The PDK used here is ASAP7 with modified .lib files: the timing, capacitance and power values were changed, while the .lef, .gds and wire RC files are unchanged. All results below are for the modified .lib, and differ from what the original PDK gives.

`src/rtl/instr_compressor_pkg.sv`:
```
// ----------------------------------------------------------------------------
// instr_compressor_pkg
// Definitions shared by the pair compressor and by the matching decompressor:
//   - state_t      : compressor FSM states (EMPTY, HELD, FLUSH)
//   - DEF_*        : default data width, token marker and marker width
//   - token_offset : byte offset of a pair-table entry, i.e. the token payload
// ----------------------------------------------------------------------------
package instr_compressor_pkg;

  localparam int                    DEF_WIDTH   = 32;
  localparam int                    DEF_ENC_LEN = 4;
  localparam logic [DEF_ENC_LEN-1:0] DEF_OPCODE = 4'b1111;

  // Wide enough for any table offset; callers truncate to their payload width.
  localparam int OFF_W = 64;

  typedef enum logic [1:0] {
    EMPTY = 2'd0,  // nothing pending
    HELD  = 2'd1,  // one word waiting for a possible partner
    FLUSH = 2'd2   // stream ended on a miss, held word still to be emitted
  } state_t;

  // Entry i occupies two words PCADD bytes apart, so entries are 2*PCADD
  // bytes apart and entry i starts at i*2*PCADD.
  function automatic logic [OFF_W-1:0] token_offset(input logic [OFF_W-1:0] idx,
                                                     input logic [OFF_W-1:0] pcadd);
    return (idx * pcadd) << 1;
  endfunction

endpackage

```
`src/rtl/instr_compressor_pair_cam.sv`:
```
// ----------------------------------------------------------------------------
// pair_cam
// SIZE-entry table of instruction pairs with a parallel compare.
//   clk, reset      : clock, asynchronous active-low reset (clears valid bits)
//   i_we            : write enable
//   i_waddr         : entry written
//   i_whalf         : 0 = first word, 1 = second word (also marks entry valid)
//   i_wdata         : word written
//   i_first         : candidate first word of a pair
//   i_second        : candidate second word of a pair
//   o_hit / o_idx   : some valid entry matches; lowest matching index
// Compare sees the contents before a same-cycle write.
// ----------------------------------------------------------------------------
module pair_cam #(
  parameter int WIDTH = 32,
  parameter int SIZE  = 16,
  parameter int IDXW  = $clog2(SIZE)
) (
  input  logic             clk,
  input  logic             reset,
  input  logic             i_we,
  input  logic [IDXW-1:0]  i_waddr,
  input  logic             i_whalf,
  input  logic [WIDTH-1:0] i_wdata,
  input  logic [WIDTH-1:0] i_first,
  input  logic [WIDTH-1:0] i_second,
  output logic             o_hit,
  output logic [IDXW-1:0]  o_idx
);

  logic [WIDTH-1:0] r_first  [SIZE];
  logic [WIDTH-1:0] r_second [SIZE];
  logic [SIZE-1:0]  r_valid;
  logic [SIZE-1:0]  w_match;

  // Word storage carries no reset; only the valid bits are meaningful at reset.
  always_ff @(posedge clk) begin
    if (i_we) begin
      if (!i_whalf) r_first[i_waddr]  <= i_wdata;
      else          r_second[i_waddr] <= i_wdata;
    end
  end

  always_ff @(posedge clk or negedge reset) begin
    if (!reset) begin
      r_valid <= '0;
    end else if (i_we && i_whalf) begin
      r_valid[i_waddr] <= 1'b1;
    end
  end

  always_comb begin
    for (int i = 0; i < SIZE; i++) begin
      w_match[i] = r_valid[i] && (r_first[i] == i_first) && (r_second[i] == i_second);
    end
  end

  // Scan from the top so the lowest matching index is the one that sticks.
  always_comb begin
    o_hit = 1'b0;
    o_idx = '0;
    for (int i = SIZE - 1; i >= 0; i--) begin
      if (w_match[i]) begin
        o_hit = 1'b1;
        o_idx = IDXW'(i);
      end
    end
  end

endmodule

```
`src/rtl/instr_compressor.sv`:
```
// ----------------------------------------------------------------------------
// instr_compressor
// Replaces each adjacent input pair found in the programmable pair table by a
// single token word {OPcode, entry byte offset}; all other words pass through.
//   clk, reset                 : clock, asynchronous active-low reset
//   wme, waddr, whalf, wdata   : pair-table write port
//   in_valid/in_ready/in_data/in_last : uncompressed input stream
//   out_valid/out_ready/out_data      : compressed output stream
//   tok_count, word_count      : tokens / words handed downstream (wrapping)
//   collide                    : sticky, an input word looked like a token
//   o_state                    : current FSM state, for observation
//
// Handshake: a word moves when valid && ready are both high at a rising
// edge; valid never waits on ready, and data is held while valid && !ready.
// in_ready = (state != FLUSH) && output slot free; it is the only
// combinational input-to-output path (from out_ready).
// ----------------------------------------------------------------------------
module instr_compressor
  import instr_compressor_pkg::*;
#(
  parameter int                       WIDTH        = DEF_WIDTH,
  parameter int                       encodeLength = DEF_ENC_LEN,
  parameter logic [encodeLength-1:0]  OPcode       = DEF_OPCODE,
  parameter int                       SIZE         = 16,
  parameter logic [WIDTH-1:0]         PCADD        = WIDTH'(4)
) (
  input  logic                     clk,
  input  logic                     reset,
  input  logic                     wme,
  input  logic [$clog2(SIZE)-1:0]  waddr,
  input  logic                     whalf,
  input  logic [WIDTH-1:0]         wdata,
  input  logic                     in_valid,
  output logic                     in_ready,
  input  logic [WIDTH-1:0]         in_data,
  input  logic                     in_last,
  output logic                     out_valid,
  input  logic                     out_ready,
  output logic [WIDTH-1:0]         out_data,
  output logic [WIDTH-1:0]         tok_count,
  output logic [WIDTH-1:0]         word_count,
  output logic                     collide,
  output state_t                   o_state
);

  localparam int IDXW = $clog2(SIZE);
  localparam int TOKW = WIDTH - encodeLength;

  state_t            r_state, w_state_nxt;
  logic [WIDTH-1:0]  r_hold, w_hold_nxt;
  logic              r_out_valid;
  logic [WIDTH-1:0]  r_out_data;
  logic              r_out_tok;
  logic [WIDTH-1:0]  r_tok_count, r_word_count;
  logic              r_collide;

  logic              w_slot_free, w_accept, w_out_fire;
  logic              w_hit;
  logic [IDXW-1:0]   w_hit_idx;
  logic [TOKW-1:0]   w_tok_off;
  logic [WIDTH-1:0]  w_token;
  logic              w_load, w_load_tok;
  logic [WIDTH-1:0]  w_load_data;

  pair_cam #(
    .WIDTH (WIDTH),
    .SIZE  (SIZE),
    .IDXW  (IDXW)
  ) u_cam (
    .clk      (clk),
    .reset    (reset),
    .i_we     (wme),
    .i_waddr  (waddr),
    .i_whalf  (whalf),
    .i_wdata  (wdata),
    .i_first  (r_hold),
    .i_second (in_data),
    .o_hit    (w_hit),
    .o_idx    (w_hit_idx)
  );

  assign w_tok_off   = TOKW'(token_offset(OFF_W'(w_hit_idx), OFF_W'(PCADD)));
  assign w_token     = {OPcode, w_tok_off};

  // The output register can take a new word if empty or draining this edge.
  assign w_slot_free = !r_out_valid || out_ready;
  assign w_out_fire  = r_out_valid && out_ready;
  assign in_ready    = (r_state != FLUSH) && w_slot_free;
  assign w_accept    = in_valid && in_ready;

  always_comb begin
    w_state_nxt = r_state;
    w_hold_nxt  = r_hold;
    w_load      = 1'b0;
    w_load_tok  = 1'b0;
    w_load_data = r_hold;
    case (r_state)
      EMPTY: begin
        if (w_accept) begin
          if (in_last) begin
            w_load      = 1'b1;
            w_load_data = in_data;
          end else begin
            w_hold_nxt  = in_data;
            w_state_nxt = HELD;
          end
        end
      end
      HELD: begin
        if (w_accept) begin
          w_load = 1'b1;
          if (w_hit) begin
            w_load_data = w_token;
            w_load_tok  = 1'b1;
            w_state_nxt = EMPTY;
          end else begin
            // The incoming word may still pair with the one after it.
            w_load_data = r_hold;
            w_hold_nxt  = in_data;
            w_state_nxt = in_last ? FLUSH : HELD;
          end
        end
      end
      FLUSH: begin
        if (w_slot_free) begin
          w_load      = 1'b1;
          w_load_data = r_hold;
          w_state_nxt = EMPTY;
        end
      end
      default: w_state_nxt = EMPTY;
    endcase
  end

  always_ff @(posedge clk or negedge reset) begin
    if (!reset) begin
      r_state <= EMPTY;
      r_hold  <= '0;
    end else begin
      r_state <= w_state_nxt;
      r_hold  <= w_hold_nxt;
    end
  end

  always_ff @(posedge clk or negedge reset) begin
    if (!reset) begin
      r_out_valid <= 1'b0;
      r_out_data  <= '0;
      r_out_tok   <= 1'b0;
    end else if (w_load) begin
      r_out_valid <= 1'b1;
      r_out_data  <= w_load_data;
      r_out_tok   <= w_load_tok;
    end else if (w_out_fire) begin
      r_out_valid <= 1'b0;
    end
  end

  always_ff @(posedge clk or negedge reset) begin
    if (!reset) begin
      r_tok_count  <= '0;
      r_word_count <= '0;
    end else if (w_out_fire) begin
      r_word_count <= r_word_count + WIDTH'(1);
      if (r_out_tok) r_tok_count <= r_tok_count + WIDTH'(1);
    end
  end

  // A raw word carrying the marker would be misread downstream as a token.
  always_ff @(posedge clk or negedge reset) begin
    if (!reset) begin
      r_collide <= 1'b0;
    end else if (w_accept && (in_data[WIDTH-1 -: encodeLength] == OPcode)) begin
      r_collide <= 1'b1;
    end
  end

  assign out_valid  = r_out_valid;
  assign out_data   = r_out_data;
  assign tok_count  = r_tok_count;
  assign word_count = r_word_count;
  assign collide    = r_collide;
  assign o_state    = r_state;

endmodule

```
`config.mk`:
```
export PLATFORM = asap7
export DESIGN_NAME = instr_compressor
export DESIGN_NICKNAME = d
export VERILOG_FILES = /design/src/rtl/instr_compressor_pkg.sv /design/src/rtl/instr_compressor_pair_cam.sv /design/src/rtl/instr_compressor.sv
export SDC_FILE = /design/constraint.sdc
export NUM_CORES = 2
export LEC_CHECK = 0
export BC_NLDM_LIB_FILES = /design/modified/asap7sc7p5t_AO_RVT_FF_nldm_211120.lib /design/modified/asap7sc7p5t_INVBUF_RVT_FF_nldm_220122.lib /design/modified/asap7sc7p5t_OA_RVT_FF_nldm_211120.lib /design/modified/asap7sc7p5t_SIMPLE_RVT_FF_nldm_211120.lib /design/modified/asap7sc7p5t_SEQ_RVT_FF_nldm_220123.lib
export BUFFER_PORTS_ARGS = -buffer_cell BUFx2_ASAP7_75t_R
export CORE_MARGIN = 2
export CORE_UTILIZATION = 56
export CORNER = BC
export CTS_CLUSTER_DIAMETER = 20
export CTS_CLUSTER_SIZE = 16
export DETAILED_ROUTE_END_ITERATION = 7
export PLACE_DENSITY = 0.75
export SLEW_MARGIN = 40
export SYNTH_ARGS = -nofsm -noshare
export SYNTH_HDL_FRONTEND = slang
export SYNTH_SLANG_ARGS = --single-unit
export TNS_END_PERCENT = 20
```
`constraint.sdc`:
```
# times in ps, capacitances in fF
create_clock -name clk -period 700 [get_ports clk]
set_input_delay 0 -clock clk [delete_from_list [all_inputs] [get_ports clk]]
set_output_delay 0 -clock clk [all_outputs]
set_load 2 [all_outputs]
```
`asap7_excerpts/config.mk`:
```
# Some lines of asap7/config.mk
# The design's config.mk overrides what is set with ?=.
export DONT_USE_CELLS          = *x1p*_ASAP7* *xp*_ASAP7*
export DONT_USE_CELLS          += SDF* ICG*
export PLACE_DENSITY ?= 0.60
export MIN_ROUTING_LAYER       ?= M2
export MIN_CLK_ROUTING_LAYER   ?= M4
export MAX_ROUTING_LAYER       ?= M7
```
`asap7_excerpts/tech.lef`:
```
# Some lines of asap7/lef/asap7_tech_1x_201209.lef
LAYER M2
  TYPE ROUTING ;
  DIRECTION HORIZONTAL ;
  WIDTH 0.018 ;
  PITCH 0.045 0.036 ;
END M2
LAYER M3
  TYPE ROUTING ;
  DIRECTION VERTICAL ;
  PITCH 0.036 ;
  WIDTH 0.018 ;
END M3
LAYER M4
  TYPE ROUTING ;
  DIRECTION HORIZONTAL ;
  PITCH 0.048 ;
  WIDTH 0.024 ;
END M4
LAYER M5
  TYPE ROUTING ;
  DIRECTION VERTICAL ;
  PITCH 0.048 ;
  WIDTH 0.024 ;
END M5
LAYER M6
  TYPE ROUTING ;
  DIRECTION HORIZONTAL ;
  PITCH 0.064 ;
  WIDTH 0.032 ;
END M6
LAYER M7
  TYPE ROUTING ;
  DIRECTION VERTICAL ;
  PITCH 0.064 ;
  WIDTH 0.032 ;
  TYPE ROUTING ;
  DIRECTION VERTICAL ;
END M7
# Some lines of asap7/lef/asap7sc7p5t_28_R_1x_220121a.lef
SITE asap7sc7p5t
  CLASS CORE ;
  SIZE 0.054 BY 0.270 ;
END asap7sc7p5t
```
`asap7_excerpts/setRC.tcl`:
```
# Some lines of asap7/setRC.tcl
# kohm/um and fF/um, for estimates until the routed wires are extracted.
set_layer_rc -layer M2 -resistance 4.62311E-02 -capacitance 1.84542E-01
set_layer_rc -layer M3 -resistance 3.63251E-02 -capacitance 1.53955E-01
set_layer_rc -layer M4 -resistance 2.03083E-02 -capacitance 1.89434E-01
set_layer_rc -layer M5 -resistance 1.93005E-02 -capacitance 1.71593E-01
set_layer_rc -layer M6 -resistance 1.18619E-02 -capacitance 1.76146E-01
set_layer_rc -layer M7 -resistance 1.25311E-02 -capacitance 1.47030E-01
set_wire_rc -signal -resistance 3.23151E-02 -capacitance 1.73323E-01
set_wire_rc -clock -resistance 5.13971E-02 -capacitance 1.44549E-01
```
`asap7_excerpts/modified/cells.lib`:
```
/* modified .lib (not the original values) */
/* An excerpt, not the whole library; the values are the modified ones that the flow read. Cells:
   for some kinds of gate, the type with the most total area after synthesis. Some cells of the
   worst setup path after synthesis are included. Delay tables are given for some arcs of that path,
   cut to the rows and columns near its slews and loads. Of an arc's conditions, only those that set
   its delay on the path are kept. Further tables are examples, with their first few index points
   only. Units and nominal conditions, the same in each file, are given once. Other cells,
   attributes and tables are omitted. */
/* /design/modified/asap7sc7p5t_AO_RVT_FF_nldm_211120.lib (modified) */
library (asap7sc7p5t_AO_RVT_FF_nldm_211120) {
  delay_model : table_lookup;
  capacitive_load_unit (1,ff);
  leakage_power_unit : "1pW";
  time_unit : "1ps";
  voltage_unit : "1V";
  nom_voltage : 0.77;
  lu_table_template (delay_template_7x7_x1) {
    variable_1 : input_net_transition;
    variable_2 : total_output_net_capacitance;
  }
  power_lut_template (power_template_7x7_x1) {
    variable_1 : input_transition_time;
    variable_2 : total_output_net_capacitance;
  }
  cell (AO21x1_ASAP7_75t_R) {
    area : 0.08748;
    leakage_power () {
      value : 162.39;
    }
    pin (Y) {
      direction : output;
      function : "(A1 * A2) + (B)";
      timing () {
        related_pin : "A2";
        timing_sense : positive_unate;
        timing_type : combinational;
        cell_fall (delay_template_7x7_x1) {
          index_1 ("20, 40");
          index_2 ("0.72, 1.44");
          values ( \
            "30.4342, 34.2493", \
            "36.8363, 40.7609" \
          );
        }
      }
      internal_power () {
        related_pin : "B";
        when : "(!A1 * !A2)";
        rise_power (power_template_7x7_x1) {
          index_1 ("5, 10");
          index_2 ("0.72, 1.44, 2.88");
          values ( \
            "0.0946679, 0.0991215, 0.102984", \
            "0.0901223, 0.093787, 0.0977846" \
          );
        }
      }
    }
    pin (A1) {
      direction : input;
      capacitance : 0.675809;
    }
    pin (A2) {
      direction : input;
      capacitance : 0.691249;
    }
    pin (B) {
      direction : input;
      capacitance : 0.691565;
    }
  }
}
/* /design/modified/asap7sc7p5t_INVBUF_RVT_FF_nldm_220122.lib (modified) */
library (asap7sc7p5t_INVBUF_RVT_FF_nldm_211120) {
  lu_table_template (delay_template_7x7_x1) {
    variable_1 : input_net_transition;
    variable_2 : total_output_net_capacitance;
  }
  cell (BUFx2_ASAP7_75t_R) {
    area : 0.0729;
    leakage_power () {
      value : 85.239;
    }
    pin (Y) {
      direction : output;
      function : "A";
    }
    pin (A) {
      direction : input;
      capacitance : 0.536649;
    }
  }
  cell (BUFx6f_ASAP7_75t_R) {
    area : 0.1458;
    pin (Y) {
      direction : output;
      function : "A";
      timing () {
        related_pin : "A";
        timing_sense : positive_unate;
        timing_type : combinational;
        cell_rise (delay_template_7x7_x1) {
          index_1 ("10, 20, 40");
          index_2 ("5.76, 11.52");
          values ( \
            "24.8459, 29.8546", \
            "29.2402, 34.2705", \
            "35.2965, 40.4529" \
          );
        }
      }
    }
    pin (A) {
      direction : input;
      capacitance : 1.23984;
    }
  }
  cell (INVx1_ASAP7_75t_R) {
    area : 0.04374;
    leakage_power () {
      value : 45.6627;
    }
    pin (Y) {
      direction : output;
      function : "!A";
      timing () {
        related_pin : "A";
        timing_sense : negative_unate;
        timing_type : combinational;
        cell_rise (delay_template_7x7_x1) {
          index_1 ("20, 40");
          index_2 ("1.44, 2.88, 5.76");
          values ( \
            "17.9096, 24.9152, 36.7007", \
            "23.8486, 33.2331, 47.4433" \
          );
        }
      }
    }
    pin (A) {
      direction : input;
      capacitance : 0.738413;
    }
  }
}
/* /design/modified/asap7sc7p5t_OA_RVT_FF_nldm_211120.lib (modified) */
library (asap7sc7p5t_OA_RVT_FF_nldm_211120) {
  lu_table_template (delay_template_7x7_x1) {
    variable_1 : input_net_transition;
    variable_2 : total_output_net_capacitance;
  }
  cell (OA21x2_ASAP7_75t_R) {
    area : 0.10206;
    pin (Y) {
      direction : output;
      function : "(A1 * B) + (A2 * B)";
      timing () {
        related_pin : "B";
        timing_sense : positive_unate;
        timing_type : combinational;
        when : "(A1 * !A2)";
        cell_rise (delay_template_7x7_x1) {
          index_1 ("20, 40");
          index_2 ("1.44, 2.88, 5.76");
          values ( \
            "29.5333, 33.5046, 40.3413", \
            "33.8723, 37.9472, 44.8857" \
          );
        }
      }
    }
    pin (A1) {
      direction : input;
      capacitance : 0.797681;
    }
    pin (A2) {
      direction : input;
      capacitance : 0.836552;
    }
    pin (B) {
      direction : input;
      capacitance : 0.820854;
    }
  }
  cell (OAI22x1_ASAP7_75t_R) {
    area : 0.1458;
    leakage_power () {
      value : 220.944;
    }
    pin (Y) {
      direction : output;
      function : "(!A1 * !A2) + (!B1 * !B2)";
    }
    pin (A1) {
      direction : input;
      capacitance : 1.54496;
    }
    pin (A2) {
      direction : input;
      capacitance : 1.7224;
    }
    pin (B1) {
      direction : input;
      capacitance : 1.42466;
    }
    pin (B2) {
      direction : input;
      capacitance : 1.61155;
    }
  }
}
/* /design/modified/asap7sc7p5t_SIMPLE_RVT_FF_nldm_211120.lib (modified) */
library (asap7sc7p5t_SIMPLE_RVT_FF_nldm_250407) {
  lu_table_template (delay_template_7x7) {
    variable_1 : input_net_transition;
    variable_2 : total_output_net_capacitance;
  }
  power_lut_template (power_template_7x7) {
    variable_1 : input_transition_time;
    variable_2 : total_output_net_capacitance;
  }
  cell (AND4x1_ASAP7_75t_R) {
    area : 0.10206;
    cell_leakage_power : 81.5377;
    leakage_power () {
      value : 81.5377;
    }
    pin (Y) {
      direction : output;
      function : "(A * B * C * D)";
      timing () {
        related_pin : "A";
        timing_sense : positive_unate;
        timing_type : combinational;
        cell_fall (delay_template_7x7) {
          index_1 ("5, 10, 20");
          index_2 ("1.44, 2.88");
          values ( \
            "18.8071, 24.1472", \
            "21.3152, 26.6696", \
            "25.2276, 30.6624" \
          );
        }
      }
    }
    pin (A) {
      direction : input;
      capacitance : 0.644438;
    }
    pin (B) {
      direction : input;
      capacitance : 0.601582;
    }
    pin (C) {
      direction : input;
      capacitance : 0.599869;
    }
    pin (D) {
      direction : input;
      capacitance : 0.617455;
    }
  }
  cell (NAND2x1_ASAP7_75t_R) {
    area : 0.08748;
    cell_leakage_power : 116.106;
    leakage_power () {
      value : 116.106;
    }
    pin (Y) {
      direction : output;
      function : "(!A) + (!B)";
      timing () {
        related_pin : "B";
        timing_sense : negative_unate;
        timing_type : combinational;
        cell_fall (delay_template_7x7) {
          index_1 ("20, 40");
          index_2 ("1.44, 2.88, 5.76");
          values ( \
            "12.7471, 17.6945, 25.5684", \
            "15.7157, 22.2598, 32.4718" \
          );
        }
      }
    }
    pin (A) {
      direction : input;
      capacitance : 1.24083;
    }
    pin (B) {
      direction : input;
      capacitance : 1.24263;
    }
  }
  cell (NOR2x1_ASAP7_75t_R) {
    area : 0.08748;
    cell_leakage_power : 71.103;
    leakage_power () {
      value : 71.103;
    }
    pin (Y) {
      direction : output;
      function : "(!A * !B)";
      internal_power () {
        related_pin : "B";
        rise_power (power_template_7x7) {
          index_1 ("5, 10");
          index_2 ("0.72, 1.44, 2.88");
          values ( \
            "0.54781, 0.56047, 0.570652", \
            "0.533735, 0.544234, 0.55807" \
          );
        }
      }
    }
    pin (A) {
      direction : input;
      capacitance : 1.3618;
    }
    pin (B) {
      direction : input;
      capacitance : 1.38024;
    }
  }
  cell (NOR3x1_ASAP7_75t_R) {
    area : 0.16038;
    pin (Y) {
      direction : output;
      function : "(!A * !B * !C)";
      timing () {
        related_pin : "B";
        timing_sense : negative_unate;
        timing_type : combinational;
        cell_fall (delay_template_7x7) {
          index_1 ("10, 20, 40");
          index_2 ("0.72, 1.44");
          values ( \
            "11.2301, 13.3037", \
            "14.1493, 16.6066", \
            "18.1781, 21.3071" \
          );
        }
      }
    }
    pin (A) {
      direction : input;
      capacitance : 1.79404;
    }
    pin (B) {
      direction : input;
      capacitance : 1.74561;
    }
    pin (C) {
      direction : input;
      capacitance : 1.6965;
    }
  }
  cell (OR4x1_ASAP7_75t_R) {
    area : 0.10206;
    cell_leakage_power : 70.3388;
    leakage_power () {
      value : 70.3388;
    }
    pin (Y) {
      direction : output;
      function : "(A) + (B) + (C) + (D)";
    }
    pin (A) {
      direction : input;
      capacitance : 0.801455;
    }
    pin (B) {
      direction : input;
      capacitance : 0.748647;
    }
    pin (C) {
      direction : input;
      capacitance : 0.747047;
    }
    pin (D) {
      direction : input;
      capacitance : 0.76914;
    }
  }
  cell (OR5x2_ASAP7_75t_R) {
    area : 0.13122;
    pin (Y) {
      direction : output;
      function : "(A) + (B) + (C) + (D) + (E)";
      timing () {
        related_pin : "D";
        timing_sense : positive_unate;
        timing_type : combinational;
        cell_fall (delay_template_7x7) {
          index_1 ("5, 10, 20, 40");
          index_2 ("1.44, 2.88");
          values ( \
            "45.1342, 49.3626", \
            "46.2743, 50.5066", \
            "48.2216, 52.4458", \
            "51.6832, 55.8934" \
          );
        }
      }
    }
    pin (A) {
      direction : input;
      capacitance : 0.692061;
    }
    pin (B) {
      direction : input;
      capacitance : 0.637502;
    }
    pin (C) {
      direction : input;
      capacitance : 0.635076;
    }
    pin (D) {
      direction : input;
      capacitance : 0.634925;
    }
    pin (E) {
      direction : input;
      capacitance : 0.686132;
    }
  }
  cell (TIEHIx1_ASAP7_75t_R) {
    area : 0.04374;
    cell_leakage_power : 0.968628;
    leakage_power () {
      value : 0.968628;
    }
    pin (H) {
      direction : output;
      function : "1";
    }
  }
  cell (XNOR2x2_ASAP7_75t_R) {
    area : 0.16038;
    cell_leakage_power : 199.131;
    leakage_power () {
      value : 199.131;
    }
    pin (Y) {
      direction : output;
      function : "(A * B) + (!A * !B)";
      timing () {
        related_pin : "A";
        timing_sense : non_unate;
        timing_type : combinational;
        cell_rise (delay_template_7x7) {
          index_1 ("5, 10");
          index_2 ("1.44, 2.88");
          values ( \
            "22.3941, 24.8429", \
            "23.642, 26.0966" \
          );
        }
      }
    }
    pin (A) {
      direction : input;
      capacitance : 1.39609;
    }
    pin (B) {
      direction : input;
      capacitance : 1.3085;
    }
  }
}
/* /design/modified/asap7sc7p5t_SEQ_RVT_FF_nldm_220123.lib (modified) */
library (asap7sc7p5t_SEQ_RVT_FF_nldm_220123) {
  lu_table_template (delay_template_7x7) {
    variable_1 : input_net_transition;
    variable_2 : total_output_net_capacitance;
  }
  power_lut_template (passive_power_template_7x1) {
    variable_1 : input_transition_time;
  }
  cell (DFFASRHQNx1_ASAP7_75t_R) {
    area : 0.37908;
    pin (QN) {
      direction : output;
      function : "IQN";
      timing () {
        related_pin : "CLK";
        timing_sense : non_unate;
        timing_type : rising_edge;
        cell_fall (delay_template_7x7) {
          index_1 ("5, 10");
          index_2 ("0.72, 1.44, 2.88");
          values ( \
            "52.5923, 58.2346, 67.3295", \
            "54.7986, 60.4482, 69.5441" \
          );
        }
      }
    }
    pin (CLK) {
      direction : input;
      capacitance : 0.457868;
    }
    pin (D) {
      direction : input;
      capacitance : 0.56732;
    }
    pin (RESETN) {
      direction : input;
      capacitance : 0.730647;
    }
    pin (SETN) {
      direction : input;
      capacitance : 1.05966;
    }
    ff (IQN,IQNN) {
      clear : "!SETN";
      clocked_on : "CLK";
      next_state : "!D";
      preset : "!RESETN";
    }
  }
  cell (DFFHQNx1_ASAP7_75t_R) {
    area : 0.2916;
    leakage_power () {
      value : 153.712;
    }
    pin (QN) {
      direction : output;
      function : "IQN";
    }
    pin (CLK) {
      direction : input;
      capacitance : 0.475029;
      internal_power () {
        when : "(!D * !QN)";
        fall_power (passive_power_template_7x1) {
          index_1 ("5, 10, 20");
          values ( \
            "0.47446, 0.47063, 0.467221" \
          );
        }
      }
    }
    pin (D) {
      direction : input;
      capacitance : 0.565429;
    }
    ff (IQN,IQNN) {
      clocked_on : "CLK";
      next_state : "!D";
    }
  }
}
```
(results with the modified .lib)
Cells and area after synthesis, for the excerpt's cell types
- cells by type (cell ; number ; area (um^2)):
    DFFHQNx1 ; 1024 ; 298.598
    NOR2x1 ; 1099 ; 96.141
    AO21x1 ; 1078 ; 94.303
    DFFASRHQNx1 ; 149 ; 56.483
    XNOR2x2 ; 264 ; 42.340
    BUFx2 ; 378 ; 27.556
    OAI22x1 ; 113 ; 16.475
    INVx1 ; 326 ; 14.259
    AND4x1 ; 125 ; 12.758
    OR4x1 ; 120 ; 12.247
    OA21x2 ; 69 ; 7.042
    NAND2x1 ; 71 ; 6.211
    BUFx6f ; 11 ; 1.604
    NOR3x1 ; 10 ; 1.604
    OR5x2 ; 1 ; 0.131
    TIEHIx1 ; 1 ; 0.044
    types not in the excerpt (31) ; 1103 ; 143.234
    total ; 5942 ; 831.031

Slew, load and delay along the worst setup path after synthesis
No wires, ideal clock.
- path kind: reg2reg
- clock arrival at the launching flip-flop: 0.0 ps
- arcs (cell ; arc ; edges ; slew at the input (ps) ; output load (fF) ; cell delay (ps) ; arrival at the output (ps)):
    DFFASRHQNx1 ; CLK->QN ; rise->fall ; 0.0 ; 2.85 ; 64.9 ; 64.9
    INVx1 ; A->Y ; fall->rise ; 38.4 ; 2.63 ; 31.0 ; 95.9
    BUFx4f ; A->Y ; rise->rise ; 38.5 ; 9.27 ; 42.5 ; 138.4
    BUFx6f ; A->Y ; rise->rise ; 30.4 ; 10.70 ; 36.8 ; 175.2
    AO22x1 ; B2->Y ; rise->rise ; 25.2 ; 1.68 ; 40.7 ; 215.9
    NOR3x1 ; B->Y ; rise->fall ; 26.4 ; 0.64 ; 15.2 ; 231.0
    AND4x1 ; A->Y ; fall->fall ; 17.7 ; 2.27 ; 27.5 ; 258.5
    NAND3x1 ; A->Y ; fall->rise ; 20.8 ; 1.24 ; 17.0 ; 275.5
    NAND2x1 ; B->Y ; rise->fall ; 24.8 ; 3.33 ; 20.1 ; 295.6
    OR4x1 ; D->Y ; fall->fall ; 27.2 ; 2.07 ; 39.7 ; 335.3
    OR5x2 ; D->Y ; fall->fall ; 20.0 ; 2.85 ; 52.3 ; 387.7
    AO21x1 ; A2->Y ; fall->fall ; 21.2 ; 1.24 ; 33.5 ; 421.2
    BUFx6f ; A->Y ; fall->fall ; 17.1 ; 12.70 ; 35.1 ; 456.3
    BUFx6f ; A->Y ; fall->fall ; 24.7 ; 12.43 ; 38.3 ; 494.6
    NAND2x1 ; B->Y ; fall->rise ; 24.8 ; 0.82 ; 14.4 ; 509.0
    OA21x2 ; B->Y ; rise->rise ; 25.9 ; 0.57 ; 28.4 ; 537.4
- arrival time: 537.4 ps
- data required time: 678.4 ps
- slack: 140.9 ps

(results with the modified .lib)
==> flow_metrics.tcl <==
set metrics [dict create \
    globalplace.congestion 0.6554 \
    io_pins 176 \
    areaGrowthSynthToFinish_pct 11.38 \
    path_delay_family "compound AO/OA/AOI/OAI gates" \
    antennaDiodeCount 0 \
    most-common-layout-cells "1099 x NOR2x1, 1077 x AO21x1, 1024 x DFFHQNx1" \
    p_leak_uw 0.7173 \
    hpwlAfterDp_microns 19550 \
    holdWs_ps 11.14 \
    cp-end-kind "flip-flop" \
    die-area_sq_um 1808 \
    total_power_uw 8135 \
    antenna_left 0 \
    grt_pass1_vias 52770 \
    post-route-period-util_pct 100.5 \
    clk_transition_reported_paths_ps 22 \
    htreeDepth 3 \
    crit_slowest_cell "DFFASRHQNx1" \
    start_util_pct 56.38 \
    core-area_sq_um 1474 \
    maxCapViolations 0 \
    grt_start_max_net_pins 59 \
    mostFrequentLayoutCell "NOR2x1" \
    avgViaCountPerCell 9.465 \
    syn_inst 5942 \
    start_kind "flip-flop" \
    drtIter0Drc 1852 \
    cts_tree "done" \
    path_max_fanout 16 \
    wire_per_inst_microns 4.265 \
    io_buffers 175 \
    synth_cell_types 47 \
    violations "setup timing" \
    cp.arrival_ps 831 \
    cts_made_buffers 83 \
    status "complete, but fails checks" \
    root_buffer "BUFx8" \
    clk_path_buf_depth 3 \
    cp_data_required_time_ps 828 \
    grt_remaining_overflow 0 \
    final-max-slew-violation-count 0 \
    die_h_microns 42.52 \
    clock.fmax_mhz 1422 \
    worst_pin_slew_ps 191.9 \
    synth_area_sq_um 831.0 \
    slew_headroom_pct 40.03 \
    fin_nets 6483 \
    crit_chain "INVx4 > OA22x2 > AND4x1 > AND4x1 > AND4x1 > AO22x2 > OR4x1 > OR5x2 > AO21x2 > BUFx6f > NAND2x1 > OA21x2 > BUFx2" \
    firstDrtPassIters 6 \
    hold_viol_final 0 \
    place_ws_ps 39.22 \
    synth.avg_cell_area_sq_um 0.1399 \
    clk_latency_ps 152 \
    drive_gt1_share_pct 26.45 \
    cp_common_cell "AND4x1" \
    drc 0 \
    yosysSeqAreaShare_pct 42.73 \
    grt_use_total_pct 18.36 \
    die_w_microns 42.52 \
    layout_setup_ws_ps -3.368 \
    setup_violations 2 \
    vias 64340 \
    clock_sinks 1173 \
    fillers 6813 \
    rsz0062_at_grt "no" \
    period_needed_ps 703.4 \
    cp_num_buf_inv 3 \
    wl_microns 28990 \
    hold_class "in -> reg" \
    ir_drop_mv 4.371 \
    power_density_nw_per_um2 8788 \
    synth-seq-cells 1173 \
    path_class "reg -> reg" \
    cts_setup_buffers 0 \
    row_count 142 \
    fin_skew_ps 13.29 \
    yosysWarnings 1 \
    grt_first_pass_wirelength_microns 38420 \
    cpPeakStageDelay_ps 115 \
]
-- worst register-to-register path, stage by stage (launching register included) --
cell	delay, ps
DFFASRHQNx1	115
INVx4	69
OA22x2	57
AND4x1	21
AND4x1	22
AND4x1	31
AO22x2	57
OR4x1	44
OR5x2	55
AO21x2	70
BUFx6f	68
NAND2x1	20
OA21x2	30
BUFx2	23
-- kinds of logic after synthesis --
family                    share of synthesized area (%)
xor gates and xnor gates                          9.323
buffers and inverters                             7.011
AOI/OAI and AO/OA                                 22.93
DFF                                               42.73
other                                          0.005263
and+or+nand+nor                                   18.01
-- sequential cells by signal (all words and copies together), names as in the netlist --
register and count:
out_valid 1, u_cam.r_second 512, r_hold 32, tok_count 32, u_cam.r_first 512, out_data 32
collide 1, word_count 32, r_out_tok 1, u_cam.r_valid 16, o_state 2
-- report_power, final --
| group | switching, uW | internal, uW | total (uW) |
|---|---|---|---|
| Clock | 889 | 717 | 1610 |
| Combinational | 1970 | 1450 | 3420 |
| Sequential | 810 | 2300 | 3110 |
-- cells in the mapped netlist, drive strengths merged --
cell	number	area [sq um]
OR5	26	3.047
AOI211	1	0.1750
OAI21	16	1.866
OA222	14	2.449
AO21	1089	95.43
XOR2	218	34.96
AND3	41	3.587
AND5	39	4.724
NOR3	10	1.604
DFFASRHQN	149	56.48
BUF	527	42.46
INV	350	15.80
AND2	45	3.937
OR2	23	2.012
TIEHI	1	0.04374
OA22	104	15.16
AO22	144	18.91
OA211	25	2.916
DFFHQN	1024	298.6
AO32	2	0.2333
OR3	30	2.624
AND4	126	12.87
AOI21	5	0.5832
AOI221	17	3.470
OAI22	113	16.48
AO221	47	6.853
XNOR2	265	42.52
NOR2	1099	96.14
NAND3	4	0.6415
AO222	10	1.750
OR4	120	12.25
OA21	69	7.042
AOI22	118	17.20
NAND2	71	6.211
-- routing by layer --
| layer | wire (microns) | vias up | global-route usage [%] |
|---|---|---|---|
| M7 | 93 | - | 0.4342 |
| M6 | 141 | 29 | 0.5321 |
| M5 | 1456 | 115 | 5.443 |
| M4 | 6046 | 1217 | 9.505 |
| M3 | 13150 | 7553 | 35.86 |
| M2 | 8106 | 34410 | 38.84 |
| M1 | - | 21020 | - |
-- metrics by stage --
stage	util, %	TNS, ps	instances	instance area [sq um]
finish	62.79	-3.839	6798	925.6
global route	62.79	0	6798	925.6
CTS	62.39	0	6765	919.6
detailed placement	59.17	0	6405	872.2
global placement	57.08	0	6296	841.5
floorplan	-	0	6090	837.5
-- timing repair --
| action | in CTS | in global routing |
|---|---|---|
| hold endpoints to repair | 1140 | 45 |
| hold buffers | 241 | 13 |
| setup endpoints to repair | 0 | 1 |
-- worst paths after layout --
| kind | startpoint | endpoint | slack (ps) | cells past startpoint |
|---|---|---|---|---|
| setup / recovery | r_hold[2]$_DFFE_PN0P_ | r_hold[30]$_DFFE_PN0P_ | -3 | 13 |
| hold / removal | wdata[22] | u_cam.r_second[5][22]$_DFFE_PP_ | 11 | 6 |
| setup reg to reg | r_hold[2]$_DFFE_PN0P_ | r_hold[30]$_DFFE_PN0P_ | -3 | 13 |
| hold reg to reg | u_cam.r_valid[14]$_DFFE_PN0P_ | u_cam.r_valid[14]$_DFFE_PN0P_ | 72 | 2 |
| max in group asynchronous | reset | out_data[8]$_DFFE_PN0P_ | 553 | 10 |
| min in group asynchronous | reset | tok_count[31]$_DFFE_PN0P_ | 19 | 8 |
-- cell type report --
class	count	area (sq um)	area share, %
multi-input cells	3891	420.2	45.39
flip-flops and latches	1173	355.1	38.36
repair buffers	760	87.95	9.501
clock buffers	118	29.35	3.171
inverters	350	15.82	1.709
well taps	356	10.38	1.122
tie cells	149	6.517	0.7041
clock inverters	1	0.3499	0.03780
No activity file was read; power rests on OpenSTA's default activity.
